<file path="config.mk">
export PLATFORM = ihp-sg13g2
export DESIGN_NAME = game_timer
export DESIGN_NICKNAME = d
export VERILOG_FILES = /design/src/rtl/game_pkg.sv /design/src/rtl/game_timer_tick_gen.sv /design/src/rtl/game_timer.sv
export SDC_FILE = /design/constraint.sdc
export NUM_CORES = 1
export LEC_CHECK = 0
export BUFFER_PORTS_ARGS = -buffer_cell sg13g2_buf_2
export CORE_ASPECT_RATIO = 1.5
export CORE_MARGIN = 24
export CORE_UTILIZATION = 24
export DETAILED_ROUTE_END_ITERATION = 6
export PLACE_DENSITY_LB_ADDON = 0.25
export SLEW_MARGIN = 5
export SYNTH_ARGS = -nofsm -noshare
export SYNTH_HDL_FRONTEND = slang
export SYNTH_HIERARCHICAL = 1
export SYNTH_SLANG_ARGS = --single-unit
</file>
<file path="constraint.sdc">
create_clock -name clk -period 5.4 [get_ports clk]
set_input_delay 0.27 -clock clk [delete_from_list [all_inputs] [get_ports clk]]
set_output_delay 0.27 -clock clk [all_outputs]
set_load 0.05 [all_outputs]
</file>
<file path="src/rtl/game_pkg.sv">
// Shared definitions for the game timer: difficulty mode encodings, the
// timer state enum and an elaboration-time binary to two-digit BCD helper.
package game_pkg;

    localparam logic [1:0] MODE_EASY     = 2'b00;
    localparam logic [1:0] MODE_MED      = 2'b01;
    localparam logic [1:0] MODE_HARD     = 2'b10;
    localparam logic [1:0] MODE_PRACTICE = 2'b11;

    typedef enum logic [1:0] {
        ST_LOADED  = 2'b00,
        ST_RUN     = 2'b01,
        ST_PAUSE   = 2'b10,
        ST_EXPIRED = 2'b11
    } timer_state_t;

    // Binary seconds (clamped to 99) to packed BCD {tens, units}.
    function automatic logic [7:0] to_bcd8(input int unsigned v);
        int unsigned c;
        c = (v > 99) ? 99 : v;
        return {4'(c / 10), 4'(c % 10)};
    endfunction

endpackage

</file>
<file path="src/rtl/game_timer_tick_gen.sv">
// Pausable prescaler: counts enabled cycles and pulses tick for one cycle
// on the enabled cycle that reaches terminal count DIV-1. clr restarts the
// count from zero and suppresses any tick in that cycle.
module tick_gen #(
    parameter int DIV = 50_000_000
) (
    input  logic clk,
    input  logic rst,
    input  logic clr,
    input  logic en,
    output logic tick
);

    localparam int CW = (DIV > 1) ? $clog2(DIV) : 1;
    localparam logic [CW-1:0] TERM = CW'(DIV - 1);

    logic [CW-1:0] cnt;

    // Prescaler count: cleared on clr, advances and wraps on enabled cycles.
    always_ff @(posedge clk or negedge rst) begin
        if (!rst) begin
            cnt <= '0;
        end else if (clr) begin
            cnt <= '0;
        end else if (en) begin
            cnt <= (cnt == TERM) ? '0 : cnt + 1'b1;
        end
    end

    assign tick = en && !clr && (cnt == TERM);

endmodule

</file>
<file path="src/rtl/game_timer.sv">
// Round countdown timer for the game controller. Loads a mode-dependent
// duration on reconfig, counts whole seconds down while enabled and holds a
// sticky timeout once the remaining time reaches zero. Remaining time is
// kept directly as two BCD digits for the seven-segment display.
// Optional feature macro: GAME_TIMER_WARN_EN adds the registered warn output.
module game_timer
    import game_pkg::*;
#(
    parameter int CLK_HZ    = 50_000_000,
    parameter int SECS_M0   = 60,
    parameter int SECS_M1   = 45,
    parameter int SECS_M2   = 30,
    parameter int SECS_M3   = 20,
    parameter int WARN_SECS = 10
) (
    input  logic       clk,
    input  logic       rst,
    input  logic       reconfig,
    input  logic       enable,
    input  logic [1:0] mode,
    output logic       timeout,
    output logic [7:0] secs_bcd,
    output logic       running
`ifdef GAME_TIMER_WARN_EN
    ,
    output logic       warn
`endif
);

    localparam int TICK_DIV = CLK_HZ;

    localparam logic [7:0] BCD_M0 = to_bcd8(SECS_M0);
    localparam logic [7:0] BCD_M1 = to_bcd8(SECS_M1);
    localparam logic [7:0] BCD_M2 = to_bcd8(SECS_M2);
    localparam logic [7:0] BCD_M3 = to_bcd8(SECS_M3);
`ifdef GAME_TIMER_WARN_EN
    localparam logic [7:0] WARN_BCD = to_bcd8(WARN_SECS);
`endif

    timer_state_t state, state_nx;
    logic [7:0]   rem_nx;
    logic         timeout_nx;
    logic         running_nx;
    logic         tick;
    logic         pre_en;
`ifdef GAME_TIMER_WARN_EN
    logic         warn_nx;
`endif

    // Round duration for the selected difficulty, already in BCD.
    function automatic logic [7:0] mode_secs(input logic [1:0] m);
        case (m)
            MODE_EASY:  return BCD_M0;
            MODE_MED:   return BCD_M1;
            MODE_HARD:  return BCD_M2;
            default:    return BCD_M3;
        endcase
    endfunction

    // One-second BCD decrement: units borrow from tens, 00 saturates.
    function automatic logic [7:0] bcd_dec(input logic [7:0] d);
        if (d == 8'h00) begin
            return 8'h00;
        end else if (d[3:0] == 4'd0) begin
            return {d[7:4] - 4'd1, 4'd9};
        end else begin
            return {d[7:4], d[3:0] - 4'd1};
        end
    endfunction

    // The prescaler runs on every enabled cycle outside EXPIRED, including
    // the LOADED->RUN and PAUSE->RUN cycles, so the held phase is kept.
    assign pre_en = enable && (state != ST_EXPIRED);

    tick_gen #(
        .DIV (TICK_DIV)
    ) u_tick (
        .clk  (clk),
        .rst  (rst),
        .clr  (reconfig),
        .en   (pre_en),
        .tick (tick)
    );

    // State and registered outputs.
    always_ff @(posedge clk or negedge rst) begin
        if (!rst) begin
            state    <= ST_LOADED;
            secs_bcd <= 8'h00;
            timeout  <= 1'b0;
            running  <= 1'b0;
`ifdef GAME_TIMER_WARN_EN
            warn     <= 1'b0;
`endif
        end else begin
            state    <= state_nx;
            secs_bcd <= rem_nx;
            timeout  <= timeout_nx;
            running  <= running_nx;
`ifdef GAME_TIMER_WARN_EN
            warn     <= warn_nx;
`endif
        end
    end

    // Next-state logic; reconfig overrides everything.
    always_comb begin
        state_nx = state;
        if (reconfig) begin
            state_nx = ST_LOADED;
        end else begin
            case (state)
                ST_LOADED: begin
                    if (enable) begin
                        state_nx = (secs_bcd == 8'h00) ? ST_EXPIRED : ST_RUN;
                    end
                end
                ST_RUN: begin
                    if (!enable) begin
                        state_nx = ST_PAUSE;
                    end else if (tick && secs_bcd == 8'h01) begin
                        state_nx = ST_EXPIRED;
                    end
                end
                ST_PAUSE: begin
                    if (enable) begin
                        state_nx = (tick && secs_bcd == 8'h01) ? ST_EXPIRED : ST_RUN;
                    end
                end
                default: state_nx = ST_EXPIRED;
            endcase
        end
    end

    // Output values for the next edge: remaining time, timeout, running, warn.
    always_comb begin
        rem_nx     = secs_bcd;
        timeout_nx = timeout;
        if (reconfig) begin
            rem_nx     = mode_secs(mode);
            timeout_nx = 1'b0;
        end else if (state_nx == ST_EXPIRED) begin
            rem_nx     = 8'h00;
            timeout_nx = 1'b1;
        end else if ((state == ST_RUN || state == ST_PAUSE) && tick) begin
            rem_nx = bcd_dec(secs_bcd);
        end
        running_nx = (state_nx == ST_RUN);
`ifdef GAME_TIMER_WARN_EN
        warn_nx = (state_nx == ST_RUN || state_nx == ST_PAUSE) &&
                  (rem_nx != 8'h00) && (rem_nx <= WARN_BCD);
`endif
    end

endmodule

</file>
# Yosys cells after proc, flatten, opt, wreduce, memory -nomap -nowiden
# Index checks and enable logic that the tools add are counted.
dict set report op_classes {
  add_sub_neg 3
  n_mul 0
  n_div 0
  magnitude_cmp 0
  eq_ne 9
  shift 0
  n_mux 19
  n_bitwise 0
  reduce_logical 16
}
# cell count
set op_table {}
lappend op_table {{$mux W26} 3}
lappend op_table {{$mux W8} 5}
lappend op_table {{$add A26 B1 Y26 const B} 1}
lappend op_table {{$eq A26 B26 Y1 const B} 1}
lappend op_table {{$pmux W7 S3} 1}
lappend op_table {{$mux W2} 7}
lappend op_table {{$eq A8 B1 Y1 const B} 1}
lappend op_table {{$logic_not A8 Y1} 1}
lappend op_table {{$sub A4 B1 Y4 const B} 2}
lappend op_table {{$eq A2 B1 Y1 const B} 3}
lappend op_table {{$eq A2 B2 Y1 const B} 3}
lappend op_table {{$pmux W2 S3} 1}
lappend op_table {{$logic_and A1 B1 Y1} 5}
lappend op_table {{$logic_not A2 Y1} 2}
lappend op_table {{$logic_not A4 Y1} 1}
lappend op_table {{$reduce_bool A2 Y1} 2}
lappend op_table {{$reduce_bool A4 Y1} 1}
lappend op_table {{$reduce_bool A3 Y1} 1}
lappend op_table {{$mux W1} 2}
lappend op_table {{$ne A2 B2 Y1 const B} 1}
lappend op_table {{$reduce_and A2 Y1} 1}
lappend op_table {{$logic_not A1 Y1} 1}
lappend op_table {{$logic_or A1 B1 Y1} 1}
dict set report totals {
  reg_bits 38
  latch_bits 0
  ramBits 0
  rom_bits 0
  inputBits 6
  output_inout_bits 10
  wordCells 53
  memories 0
}

# Longest topological paths before layout
# Gate-level depths: netlist of the first run.
dict set report depth {
  ltp_word 12
  mapped_depth 12
  depth_no_buf 11
}

# Cells and area by module
# The synthesis of the first run kept the hierarchy.
# module n_inst cells_per_inst area_per_inst_um2
set modules_own_cells {}
lappend modules_own_cells {tick_gen 1 158 2580.0}
lappend modules_own_cells {game_timer 1 86 1331.7}

# Least setup slack after synthesis of the first run
# Ideal clock, no wire load.
dict set report synth_path {
  path_type {flip-flop to flip-flop}
  start {register state[0]}
  end {register secs_bcd[3]}
  setup_ns 0.125
  arrival_time_ns 1.616
  path_slack_ns 3.659
  stages_incl_launch_ff 12
  cell_sequence {dfrbpq_1 > nand2_1 > and2_1 > buf_1 > inv_1 > nor3_2 > nand4_1 > nor2_1 > and2_1 > nand2_1 > or4_2 > a21oi_1}
}
dict set report synth_via {
  elab_chain_len 12
  elab_cells_between_ends 21
  classes_between {eq/ne: 4; mux: 9; reduce/logical: 8}
}
# item line
set synth_rtl {}
lappend synth_rtl {{start: declaration} game_timer.sv:40} ;# timer_state_t state, state_nx;
lappend synth_rtl {{start signal: assignment} game_timer.sv:96} ;# state <= state_nx;
lappend synth_rtl {{$ne A2 B2 Y1 (*)} game_timer.sv:73} ;# assign pre_en = enable && (state != ST_EXPIRED);
lappend synth_rtl {{$logic_and A1 B1 Y1 (*)} game_timer.sv:73}
lappend synth_rtl {{named net pre_en} game_timer.sv:45} ;# logic pre_en;
lappend synth_rtl {{$logic_and A1 B1 Y1 (*) (2 in series)} game_timer_tick_gen.sv:30} ;# assign tick = en && !clr && (cnt == TERM);
lappend synth_rtl {{named net tick} game_timer.sv:44} ;# logic tick;
lappend synth_rtl {{$logic_and A1 B1 Y1} {game_timer.sv:121, game_timer.sv:127}}
lappend synth_rtl {{$mux W2 (on tied branches)} {game_timer.sv:121, game_timer.sv:127}}
lappend synth_rtl {{$mux W2 (on tied branches)} {game_timer.sv:119, game_timer.sv:126}}
lappend synth_rtl {{$pmux W2 S3} game_timer.sv:112} ;# case (state)
lappend synth_rtl {{$mux W2} game_timer.sv:109} ;# if (reconfig) begin
lappend synth_rtl {{$eq A2 B2 Y1} game_timer.sv:142} ;# end else if (state_nx == ST_EXPIRED) begin
lappend synth_rtl {{$mux W8} game_timer.sv:142}
lappend synth_rtl {{$mux W8} game_timer.sv:139} ;# if (reconfig) begin
lappend synth_rtl {{end signal: assignment} game_timer.sv:97} ;# secs_bcd <= rem_nx;
lappend synth_rtl {{end: declaration} game_timer.sv:22} ;# output logic [7:0] secs_bcd,
# Mark *: on every way through the listed nets, which the timed path passes. The rest lies on a longest branch.
# A chain may end at the register's enable or synchronous reset.

# Final worst setup path of the first run
dict set report layout_path {
  start {register u_tick.cnt[1]}
  end {register secs_bcd[3]}
}
dict set report layout_via {
  elab_chain_len 10
  elab_cells_between_ends 14
  classes_between {eq/ne: 2; mux: 8; reduce/logical: 4}
}
# item line
set layout_rtl {}
lappend layout_rtl {{start: declaration} game_timer_tick_gen.sv:17} ;# logic [CW-1:0] cnt;
lappend layout_rtl {{start signal: assignment} game_timer_tick_gen.sv:26} ;# cnt <= (cnt == TERM) ? '0 : cnt + 1'b1;
lappend layout_rtl {{$eq A26 B26 Y1 (*)} game_timer_tick_gen.sv:30}
lappend layout_rtl {{$logic_and A1 B1 Y1 (*)} game_timer_tick_gen.sv:30}
lappend layout_rtl {{named net tick} game_timer.sv:44}
lappend layout_rtl {{$logic_and A1 B1 Y1} {game_timer.sv:121, game_timer.sv:127}}
lappend layout_rtl {{$mux W2 (on tied branches)} {game_timer.sv:121, game_timer.sv:127}}
lappend layout_rtl {{$mux W2 (on tied branches)} {game_timer.sv:119, game_timer.sv:126}}
lappend layout_rtl {{$pmux W2 S3} game_timer.sv:112}
lappend layout_rtl {{$mux W2} game_timer.sv:109}
lappend layout_rtl {{$eq A2 B2 Y1} game_timer.sv:142}
lappend layout_rtl {{$mux W8} game_timer.sv:142}
lappend layout_rtl {{$mux W8} game_timer.sv:139}
# Marks and branches as above.

==> results of run 1 <==
[stage by stage]
step | setup slack, ns | util (%) | cells | hold slack, ns | power [mW]
floorplan | 3.66 | - | 244 | 0.278 | 0.445
global placement | 3.38 | 25.9 | 268 | 0.288 | 0.466
detailed placement | 3.38 | 25.9 | 268 | 0.300 | 0.466
CTS | 3.37 | 27.3 | 279 | 0.271 | 0.666
global route | 3.19 | 27.3 | 279 | 0.271 | 0.681
finish | 3.39 | 27.3 | 279 | 0.280 | 0.660
[final cells by class]
class	count	area, um^2
clock buffers	9	212
clock inverters	2	10.9
fillers	1111	11500
inverters	11	59.9
multi-input cells	189	1910
flip-flops and latches	38	1860
repair buffers	30	245
[state kept, by name, summed over array words and instances, names as in the netlist]
signal      count
state           2
u_tick/cnt     26
timeout         1
secs_bcd        8
running         1
[cell families (layout without fill, tap and decap cells)]
| kind of cell | Yosys count | after routing |
|---|---|---|
| flops | 38 | 38 |
| compound gates | 29 | 29 |
| mux | 1 | 1 |
| simple gates | 139 | 139 |
| buf+inv | 17 | 52 |
| xor+xnor | 20 | 20 |
[worst max-delay path by stage]
stage,to,slack (ns),cells past startpoint
4_1_cts,secs_bcd[3]$_DFFE_PN0P_,3.37,8
5_1_grt,secs_bcd[4]$_DFFE_PN0P_,3.19,8
2_1_floorplan,secs_bcd[3]$_DFFE_PN0P_,3.66,11
3_3_place_gp,secs_bcd[3]$_DFFE_PN0P_,3.38,8
3_5_place_dp,secs_bcd[3]$_DFFE_PN0P_,3.38,8
6_report,secs_bcd[3]$_DFFE_PN0P_,3.39,8
[worst reg2reg max path: stages, from the launching register on]
cell      delay [ns]
dfrbpq_1        0.22
nand4_1         0.36
nor3_2          0.29
nand4_1         0.25
nor2_1          0.19
and2_1          0.19
nand2_1         0.11
or4_2           0.22
a21oi_1         0.07
[synth_stat cells]
| master | count | share of area, % |
|---|---|---|
| a21oi_1 | 15 | 3.5 |
| a221oi_1 | 1 | 0.37 |
| a22oi_1 | 5 | 1.4 |
| and2_1 | 6 | 1.4 |
| and3_1 | 1 | 0.32 |
| and4_1 | 2 | 0.74 |
| buf_1 | 3 | 0.56 |
| buf_4 | 1 | 0.37 |
| buf_8 | 2 | 1.2 |
| dfrbpq_1 | 38 | 48 |
| inv_1 | 11 | 1.5 |
| mux2_1 | 1 | 0.46 |
| nand2_1 | 20 | 3.7 |
| nand2b_1 | 6 | 1.4 |
| nand2b_2 | 1 | 0.37 |
| nand3_1 | 16 | 3.7 |
| nand3b_1 | 6 | 1.9 |
| nand4_1 | 16 | 4.5 |
| nor2_1 | 40 | 7.4 |
| nor2b_1 | 2 | 0.46 |
| nor3_1 | 3 | 0.70 |
| nor3_2 | 5 | 2.1 |
| nor4_1 | 4 | 1.1 |
| nor4_2 | 1 | 0.56 |
| o21ai_1 | 8 | 1.9 |
| or2_1 | 1 | 0.23 |
| or2_2 | 2 | 0.56 |
| or3_1 | 1 | 0.32 |
| or3_2 | 1 | 0.37 |
| or4_1 | 4 | 1.5 |
| or4_2 | 1 | 0.42 |
| xnor2_1 | 6 | 2.2 |
| xor2_1 | 14 | 5.2 |
[cells in the final DEF, fill, tap and decap left out, types with 8 or more instances in the layout]
master,netlist,routed
nor2_1,40,40
dfrbpq_1,38,38
nand2_1,20,20
nand4_1,16,16
nand3_1,16,16
a21oi_1,15,15
buf_2,0,15
buf_1,3,15
xor2_1,14,14
inv_1,11,13
buf_8,2,9
o21ai_1,8,8
[routing by layer]
metal | vias up | GRT usage, % | part of all wire, %
Metal4 | 0 | 0 | 3.9
Metal3 | 39 | 4.66 | 38
Metal5 | - | 0 | 0
Metal1 | 958 | - | -
Metal2 | 818 | 9.89 | 58
[where the power goes]
group	switching (mW)	internal [mW]	total (mW)
clock network	0.0743	0.123	0.198
logic	0.0384	0.0189	0.0573
registers	0.00839	0.396	0.404
total	0.121	0.538	0.660
==> flow_summary.yaml, run 1 <==
timing:
  drv_slew: 0
  fmax_mhz: 498
  tightestPinTransition_ns: 0.392
  setup_viol: 0
  max_slew_margin_pct: 84.4
  timing.final.crit_share_pct: 37.2
  skew_ns: 0.00299
  rsz0062_at_grt: "no"
  fin_crit_ns: 2.01
  fanout_violations: 0
  hold_violations: 0
  tns_ns: 0
drt:
  metal2Wirelength_um: 4380
  totalWireLength_um: 7540
  vias: 1815
  drc_errors: 0
  wl_per_cell_um: 27.0
  wl_metal4_um: 293
  route.metal3.wl_um: 2870
  drtPass1Iterations: 4
  drt_iter0_drc: 67
  ant_nets: 0
  avgViaCountPerCell: 6.51
worst_setup_path:
  critPathBufInv: 0
  start_kind: "flop"
  critPathTopFamily: "simple AND/OR/NAND/NOR gates"
  critical_path_arrival_ns: 2.05
  crit_required_ns: 5.45
  worstSetupStartpoint: "u_tick/cnt[1]$_DFFE_PN0P_"
  worstReg2RegStart: "u_tick/cnt[1]$_DFFE_PN0P_"
  slowest_stage: "nand4_1"
  path_cells: "nand4_1, nor3_2, nand4_1, nor2_1, and2_1, nand2_1, or4_2, a21oi_1"
  timing.reg2reg.setup_slack_ns: 3.39
  rr_endpoint: "secs_bcd[3]$_DFFE_PN0P_"
  cpPeakStageDelay_ns: 0.36
  reg2reg_depth: 8
  cpMostUsedCell: "nand4_1"
  critPathKind: "flop to flop"
  crit_path_end_kind: "flop"
  critical_path.max_fanout: 6
synthesis:
  synthSimpleGateAreaFrac_pct: 33.8
  synth-xor-area-share_pct: 7.42
  synth_compound_area_share_pct: 7.09
  syn_inst: 244
  ys_ff_latch: 38
  ys_seq_area_share_pct: 47.6
  syn_nets: 250
  avgSynthCellArea_um2: 16.0
  yosys-mux-area-fraction_pct: 0.464
  synth_area_mm2: 0.00391
  synth_warnings: 4
  synth_cell_types: 33
  synth_comb_area_leader: "simple AND/OR/NAND/NOR gates"
floorplanning:
  die-width_um: 152
  rows: 40
  start_util_pct: 24.8
  ioPinCount: 16
  taps: 0
  dieArea_mm2: 0.0311
  core_area_mm2: 0.0157
  die_y_um: 204
final_layout:
  nets: 285
  fin_area_mm2: 0.00430
  drive_above_1_share_pct: 12.5
  num_antenna_cells: 0
  areaGrowthSynthToFinish_pct: 9.83
cts:
  root_buffer: "buf_8"
  ctsHtreeMaxLevel: 3
  cts_buffer_depth: 2
  cts_tree: "done"
  clk_pin_slew_worst_paths_ns: 0.03
  hold_buffers: 0
  cts.repair.resized: 0
  postCtsSetupBuffers: 0
  cts_sinks: 38
  cts_made_buffers: 9
  clock_latency_ns: 0.17
global_routing:
  grtUsageTotal_pct: 3.48
  antenna_found_initial: 0
  grt_pass1_wl_um: 11900
  grt_max_degree: 9
  overflow: 0
  first_global_vias: 1767
worst_hold_path:
  hold_class: "input pin to asynchronous set/reset pin"
placed_design:
  hpwl_um: 5930
  placed_area_mm2: 0.00407
  gp_congestion: 0.471
  portBuffers: 15
power:
  leakagePower_nw: 722
  peakVddDrop_mv: 0.776
  power.density_mw_per_mm2: 154
flow_run:
  cap_violations: 0
outcome:
  status: "completed"
No activity file was read; power rests on OpenSTA's default activity.
==> inputs of run 2 (changes only) <==
clock period = 1.6 ns   (was 5.4 ns; I/O delays follow)
==> run 2 against run 1 <==
Effect of this change: cell area rose by 7.3%; first-iteration DRC count rose by 36%; fmax rose by 31%; sequential power rose to 3.4 times the previous value; count of clock-buffer cells in the layout did not move; largest power group unchanged.
==> flow_summary.yaml, run 2 (synthesis gave the netlist of run 1 again) <==
floorplanning:
  taps: 0
  start_util_pct: 24.8
  ioPinCount: 16
  core_area_mm2: 0.0157
  die_y_um: 204
  dieArea_mm2: 0.0311
  rows: 40
  die-width_um: 152
power:
  power_mw: 2.25
  power.density_mw_per_mm2: 487
  peakVddDrop_mv: 4.07
  leakagePower_nw: 710
timing:
  fmax_mhz: 654
  rsz0062_at_grt: "yes"
  tightestPinTransition_ns: 0.352
  holdWs_ns: 0.0924
  max_slew_margin_pct: 86.0
  hold_violations: 0
  setup_slack_ns: 0.0704
  fin_crit_ns: 1.53
  setup_viol: 0
  drv_slew: 0
  skew_ns: 0.00489
  timing.final.crit_share_pct: 95.6
  fanout_violations: 0
final_layout:
  fin_area_mm2: 0.00461
  final_common_cell: "buf_1"
  nets: 320
  regArea_mm2: 0.00187
  top_regs: "u_tick/cnt (26), secs_bcd (8), state (2)"
  multiInputGateArea_mm2: 0.00195
  largest_register_ffs: 26
  num_antenna_cells: 0
  top_register: "u_tick/cnt"
  num-fill-cells: 1076
  final_cell_mix: "buf_1, nor2_1, dfrbpq_1"
  drive_above_1_share_pct: 15.6
  areaGrowthSynthToFinish_pct: 17.9
worst_setup_path:
  crit_required_ns: 1.65
  start_kind: "flop"
  critical_path_arrival_ns: 1.58
  rr_endpoint: "secs_bcd[3]$_DFFE_PN0P_"
  reg2reg_depth: 10
  critPathKind: "flop to flop"
  crit_path_end_kind: "flop"
  timing.reg2reg.setup_slack_ns: 0.07
  critical_path.max_fanout: 5
  worstReg2RegStart: "u_tick/cnt[15]$_DFFE_PN0P_"
placed_design:
  gp_congestion: 0.472
  portBuffers: 15
  hpwl_um: 5990
  placed_area_mm2: 0.00424
  dp_slack_ns: 0.000698
drt:
  drc_errors: 0
  drtPass1Iterations: 4
  vias: 1979
  totalWireLength_um: 7790
  avgViaCountPerCell: 6.30
  drt_iter0_drc: 91
  wl_per_cell_um: 24.8
  ant_nets: 0
flow_run:
  cap_violations: 0
global_routing:
  grt_max_degree: 9
  grt_pass1_wl_um: 12100
  grtUsageTotal_pct: 3.52
  first_global_vias: 1934
  overflow: 0
  antenna_found_initial: 0
cts:
  cts_made_buffers: 9
  root_buffer: "buf_8"
  ctsHtreeMaxLevel: 3
  cts_buffer_depth: 2
  clk_pin_slew_worst_paths_ns: 0.03
  cts_tree: "done"
  cts_sinks: 38
  clock_latency_ns: 0.18
worst_hold_path:
  min_from: "reconfig"
  hold_class: "input pin to flop"
  min_path_cells: 2
  hold_end: "u_tick/cnt[5]$_DFFE_PN0P_"
outcome:
  status: "completed"
run 2: cell types whose count changed in the layout (fill, tap and decap cells not counted), moves of 2 or more:
| cell | delta |
|---|---|
| nor4_2 | +2 |
| nor4_1 | -2 |
| dfrbpq_1 | -2 |
| a21oi_1 | -2 |
| nand2_2 | +2 |
| and2_1 | -2 |
| buf_2 | +2 |
| and2_2 | +2 |
| a21oi_2 | +2 |
| dfrbpq_2 | +2 |
| nand2_1 | -2 |
| buf_1 | +33 |
run 2: through the flow:
step,setup TNS [ns],std cells,util [%]
3_5_place_dp,0,289,26.9
4_1_cts,0,300,28.3
3_3_place_gp,0,289,26.9
5_1_grt,-0.316,314,29.3
2_1_floorplan,0,244,-
6_report,0,314,29.3
run 2: power by group:
group | total (mW) | internal, mW | switching (mW)
combinational | 0.213 | 0.0722 | 0.141
sequential | 1.36 | 1.34 | 0.0238
clock | 0.672 | 0.416 | 0.255
run 2: per-layer routing:
layer	vias to the layer above	global-route usage, %	wire length [um]
Metal5	-	0	0
Metal4	0	0.0875	278
Metal3	50	4.88	3010
Metal2	897	9.73	4500
Metal1	1032	-	-
run 2: how the worst max path moves through the flow:
| stage | start | endpoint | slack [ns] | cells past startpoint |
|---|---|---|---|---|
| after CTS | u_tick/cnt[14]$_DFFE_PN0P_ | secs_bcd[4]$_DFFE_PN0P_ | 0.003 | 8 |
| after detailed placement | u_tick/cnt[10]$_DFFE_PN0P_ | secs_bcd[6]$_DFFE_PN0P_ | 0.0007 | 9 |
| after global routing | u_tick/cnt[9]$_DFFE_PN0P_ | secs_bcd[4]$_DFFE_PN0P_ | -0.05 | 9 |
| final | u_tick/cnt[15]$_DFFE_PN0P_ | secs_bcd[3]$_DFFE_PN0P_ | 0.07 | 10 |
| after global placement | u_tick/cnt[10]$_DFFE_PN0P_ | secs_bcd[6]$_DFFE_PN0P_ | 0.03 | 9 |
| after floorplan | u_tick/cnt[5]$_DFFE_PN0P_ | secs_bcd[3]$_DFFE_PN0P_ | 0.02 | 8 |
run 2: repair_timing:
item / in CTS / in global routing
endpoints found under the setup margin: 0 / 10
setup buffers: 0 / 14
hold buffers: 0 / 0
resized for setup: 0 / 8
run 2: area by class of cell:
type | count | area share (%)
Sequential cell | 38 | 40.5
Multi-Input combinational cell | 189 | 42.4
Inverter | 11 | 1.42
Timing Repair Buffer | 65 | 10.9
Clock inverter | 2 | 0.236
Clock buffer | 9 | 4.60
run 2: critical path: stages, from the launching register on:
cell,delay [ns]
dfrbpq_1,0.19
nand4_1,0.16
nor4_2,0.14
nand4_1,0.14
buf_2,0.11
nor2_2,0.08
buf_1,0.09
and2_2,0.13
nand2_2,0.07
or4_2,0.21
a21oi_2,0.07
==> inputs of run 3 (changes only) <==
CORE_UTILIZATION = 54   (was 24)
==> run 3 against run 2 <==
Effect of this change: non-clock buffer count fell by 11; count of clock-buffer cells in the layout did not move; clock power fell by 37%; first-iteration DRC count rose by 56%; sequential share of layout area rose by 1.6 points; setup slack got worse by 0.017 ns; via count fell by 0.56%; hold slack got worse by 0.043 ns; fmax fell by 1.1%; global-route usage rose by 2.2 points; final cell count fell by 3.5%; largest cell class unchanged.
==> flow_summary.yaml, run 3 (synthesis gave the netlist of run 1 again) <==
power:
  seqPwrFrac_pct: 68.3
  combPwrFrac_pct: 10.3
  internal-power_mw: 1.61
  peakVddDrop_mv: 4.80
  p_clk_share_pct: 21.4
  leakagePower_nw: 163
  p_switching_mw: 0.377
  switching_share_pct: 18.9
  power.density_mw_per_mm2: 447
drt:
  avgViaCountPerCell: 6.50
  wl_per_cell_um: 23.9
  drtPass1Iterations: 4
  drc_errors: 0
  vias: 1968
  ant_nets: 0
  totalWireLength_um: 7230
  drt_iter0_drc: 142
worst_setup_path:
  worstSetupStartpoint: "u_tick/cnt[15]$_DFFE_PN0P_"
  critical_path.max_fanout: 5
  crit_required_ns: 1.70
  reg2reg_depth: 8
  rr_endpoint: "secs_bcd[3]$_DFFE_PN0P_"
  timing.reg2reg.setup_slack_ns: 0.05
  start_kind: "flop"
  critical_path_arrival_ns: 1.65
  slowest_stage: "or4_2"
  critPathTopFamily: "simple AND/OR/NAND/NOR gates"
  worstReg2RegStart: "u_tick/cnt[15]$_DFFE_PN0P_"
  critPathKind: "flop to flop"
  cp_num_cells: 8
  cpMostUsedCell: "nand4_1"
  cpPeakStageDelay_ns: 0.21
  path_cells: "nand4_1, nor4_2, nand4_1, nor2_2, and2_2, nand2_2, or4_2, a21oi_1"
  timing.critical_path.to: "secs_bcd[3]$_DFFE_PN0P_"
  critPathBufInv: 0
  crit_path_end_kind: "flop"
timing:
  hold_violations: 0
  drv_slew: 0
  skew_ns: 0.00402
  timing.final.crit_share_pct: 96.7
  fmax_mhz: 646
  max_slew_margin_pct: 86.6
  setup_viol: 0
  tightestPinTransition_ns: 0.336
  holdWs_ns: 0.0492
  fin_crit_ns: 1.55
  fanout_violations: 0
  setup_slack_ns: 0.0531
  rsz0062_at_grt: "yes"
global_routing:
  grt_max_degree: 9
  first_global_vias: 1886
  grtUsageTotal_pct: 5.76
  grt_pass1_wl_um: 11600
  antenna_found_initial: 0
  overflow: 0
cts:
  cts_sinks: 38
  hold_buffers: 0
  clock_latency_ns: 0.22
  cts_tree: "done"
  clk_pin_slew_worst_paths_ns: 0.04
  ctsHtreeMaxLevel: 3
  cts_made_buffers: 9
  cts_buffer_depth: 2
  root_buffer: "buf_4"
worst_hold_path:
  hold_class: "input pin to flop"
final_layout:
  top_register: "u_tick/cnt"
  nets: 309
  num_antenna_cells: 0
  areaGrowthSynthToFinish_pct: 13.8
  regArea_mm2: 0.00187
  final_cell_mix: "nor2_1, buf_1, dfrbpq_1"
  top_regs: "u_tick/cnt (26), secs_bcd (8), state (2)"
  final_common_cell: "nor2_1"
  num-fill-cells: 359
  largest_register_ffs: 26
  drive_above_1_share_pct: 16.8
  multiInputGateArea_mm2: 0.00195
floorplanning:
  core_area_mm2: 0.00679
  taps: 0
  die-width_um: 117
  dieArea_mm2: 0.0179
  die_y_um: 152
  start_util_pct: 57.6
  rows: 26
  ioPinCount: 16
placed_design:
  gp_congestion: 0.468
  hpwl_um: 5540
  dp_slack_ns: 0.0528
  portBuffers: 15
flow_run:
  cap_violations: 0
outcome:
  status: "completed"
-- run 3: power by group through the flow --
stage	registers, mW	logic, mW	clock network [mW]
after global placement	1.37	0.196	0
final	1.36	0.206	0.425
after detailed placement	1.37	0.199	0
after CTS	1.36	0.199	0.434
after global routing	1.36	0.223	0.475
after floorplan	1.41	0.0992	0
-- run 3: area by class of cell --
type | count | area share, %
Multi-Input combinational cell | 189 | 43.9
Sequential cell | 38 | 42.0
Timing Repair Buffer | 54 | 9.46
Clock buffer | 9 | 2.94
Inverter | 11 | 1.47
Clock inverter | 2 | 0.245
-- run 3: routing by layer --
| metal | vias up | GRT usage, % | wire, um | part of all wire (%) |
|---|---|---|---|---|
| Metal1 | 1006 | - | - | - |
| Metal2 | 907 | 16.1 | 4240 | 59 |
| Metal3 | 55 | 7.77 | 2710 | 38 |
| Metal4 | 0 | 0.154 | 279 | 3.9 |
| Metal5 | - | 0 | 0 | 0 |
-- run 3: what timing repair did --
action | in CTS | in global routing
setup buffers | 0 | 7
resized for setup | 0 | 11
endpoints found under the setup margin | 0 | 8
-- run 3: worst min-delay path by stage --
stage,start,endpoint,depth (start not counted)
floorplan,rst,running$_DFF_PN0_,0
global placement,reconfig,u_tick/cnt[18]$_DFFE_PN0P_,2
detailed placement,reconfig,u_tick/cnt[18]$_DFFE_PN0P_,2
CTS,reconfig,u_tick/cnt[18]$_DFFE_PN0P_,2
global route,reconfig,u_tick/cnt[18]$_DFFE_PN0P_,2
finish,reconfig,u_tick/cnt[18]$_DFFE_PN0P_,2
-- run 3: worst reg2reg max path: cells and delay by family, from the launching register on --
kind	cells	stage delay, ns
AND/OR/NAND/NOR	7	1.17
AO/OA/AOI/OAI	1	0.06
flip-flops	1	0.19
-- run 3: metrics by stage --
| stage | power [mW] | util (%) | TNS [ns] | instances | cell area [um^2] |
|---|---|---|---|---|---|
| floorplan | 1.50 | - | 0 | 244 | 3930 |
| global placement | 1.57 | 62.0 | 0 | 285 | 4210 |
| detailed placement | 1.57 | 62.0 | 0 | 285 | 4210 |
| CTS | 1.99 | 64.0 | 0 | 296 | 4350 |
| global route | 2.06 | 65.5 | -0.207 | 303 | 4450 |
| finish | 1.99 | 65.5 | 0 | 303 | 4450 |
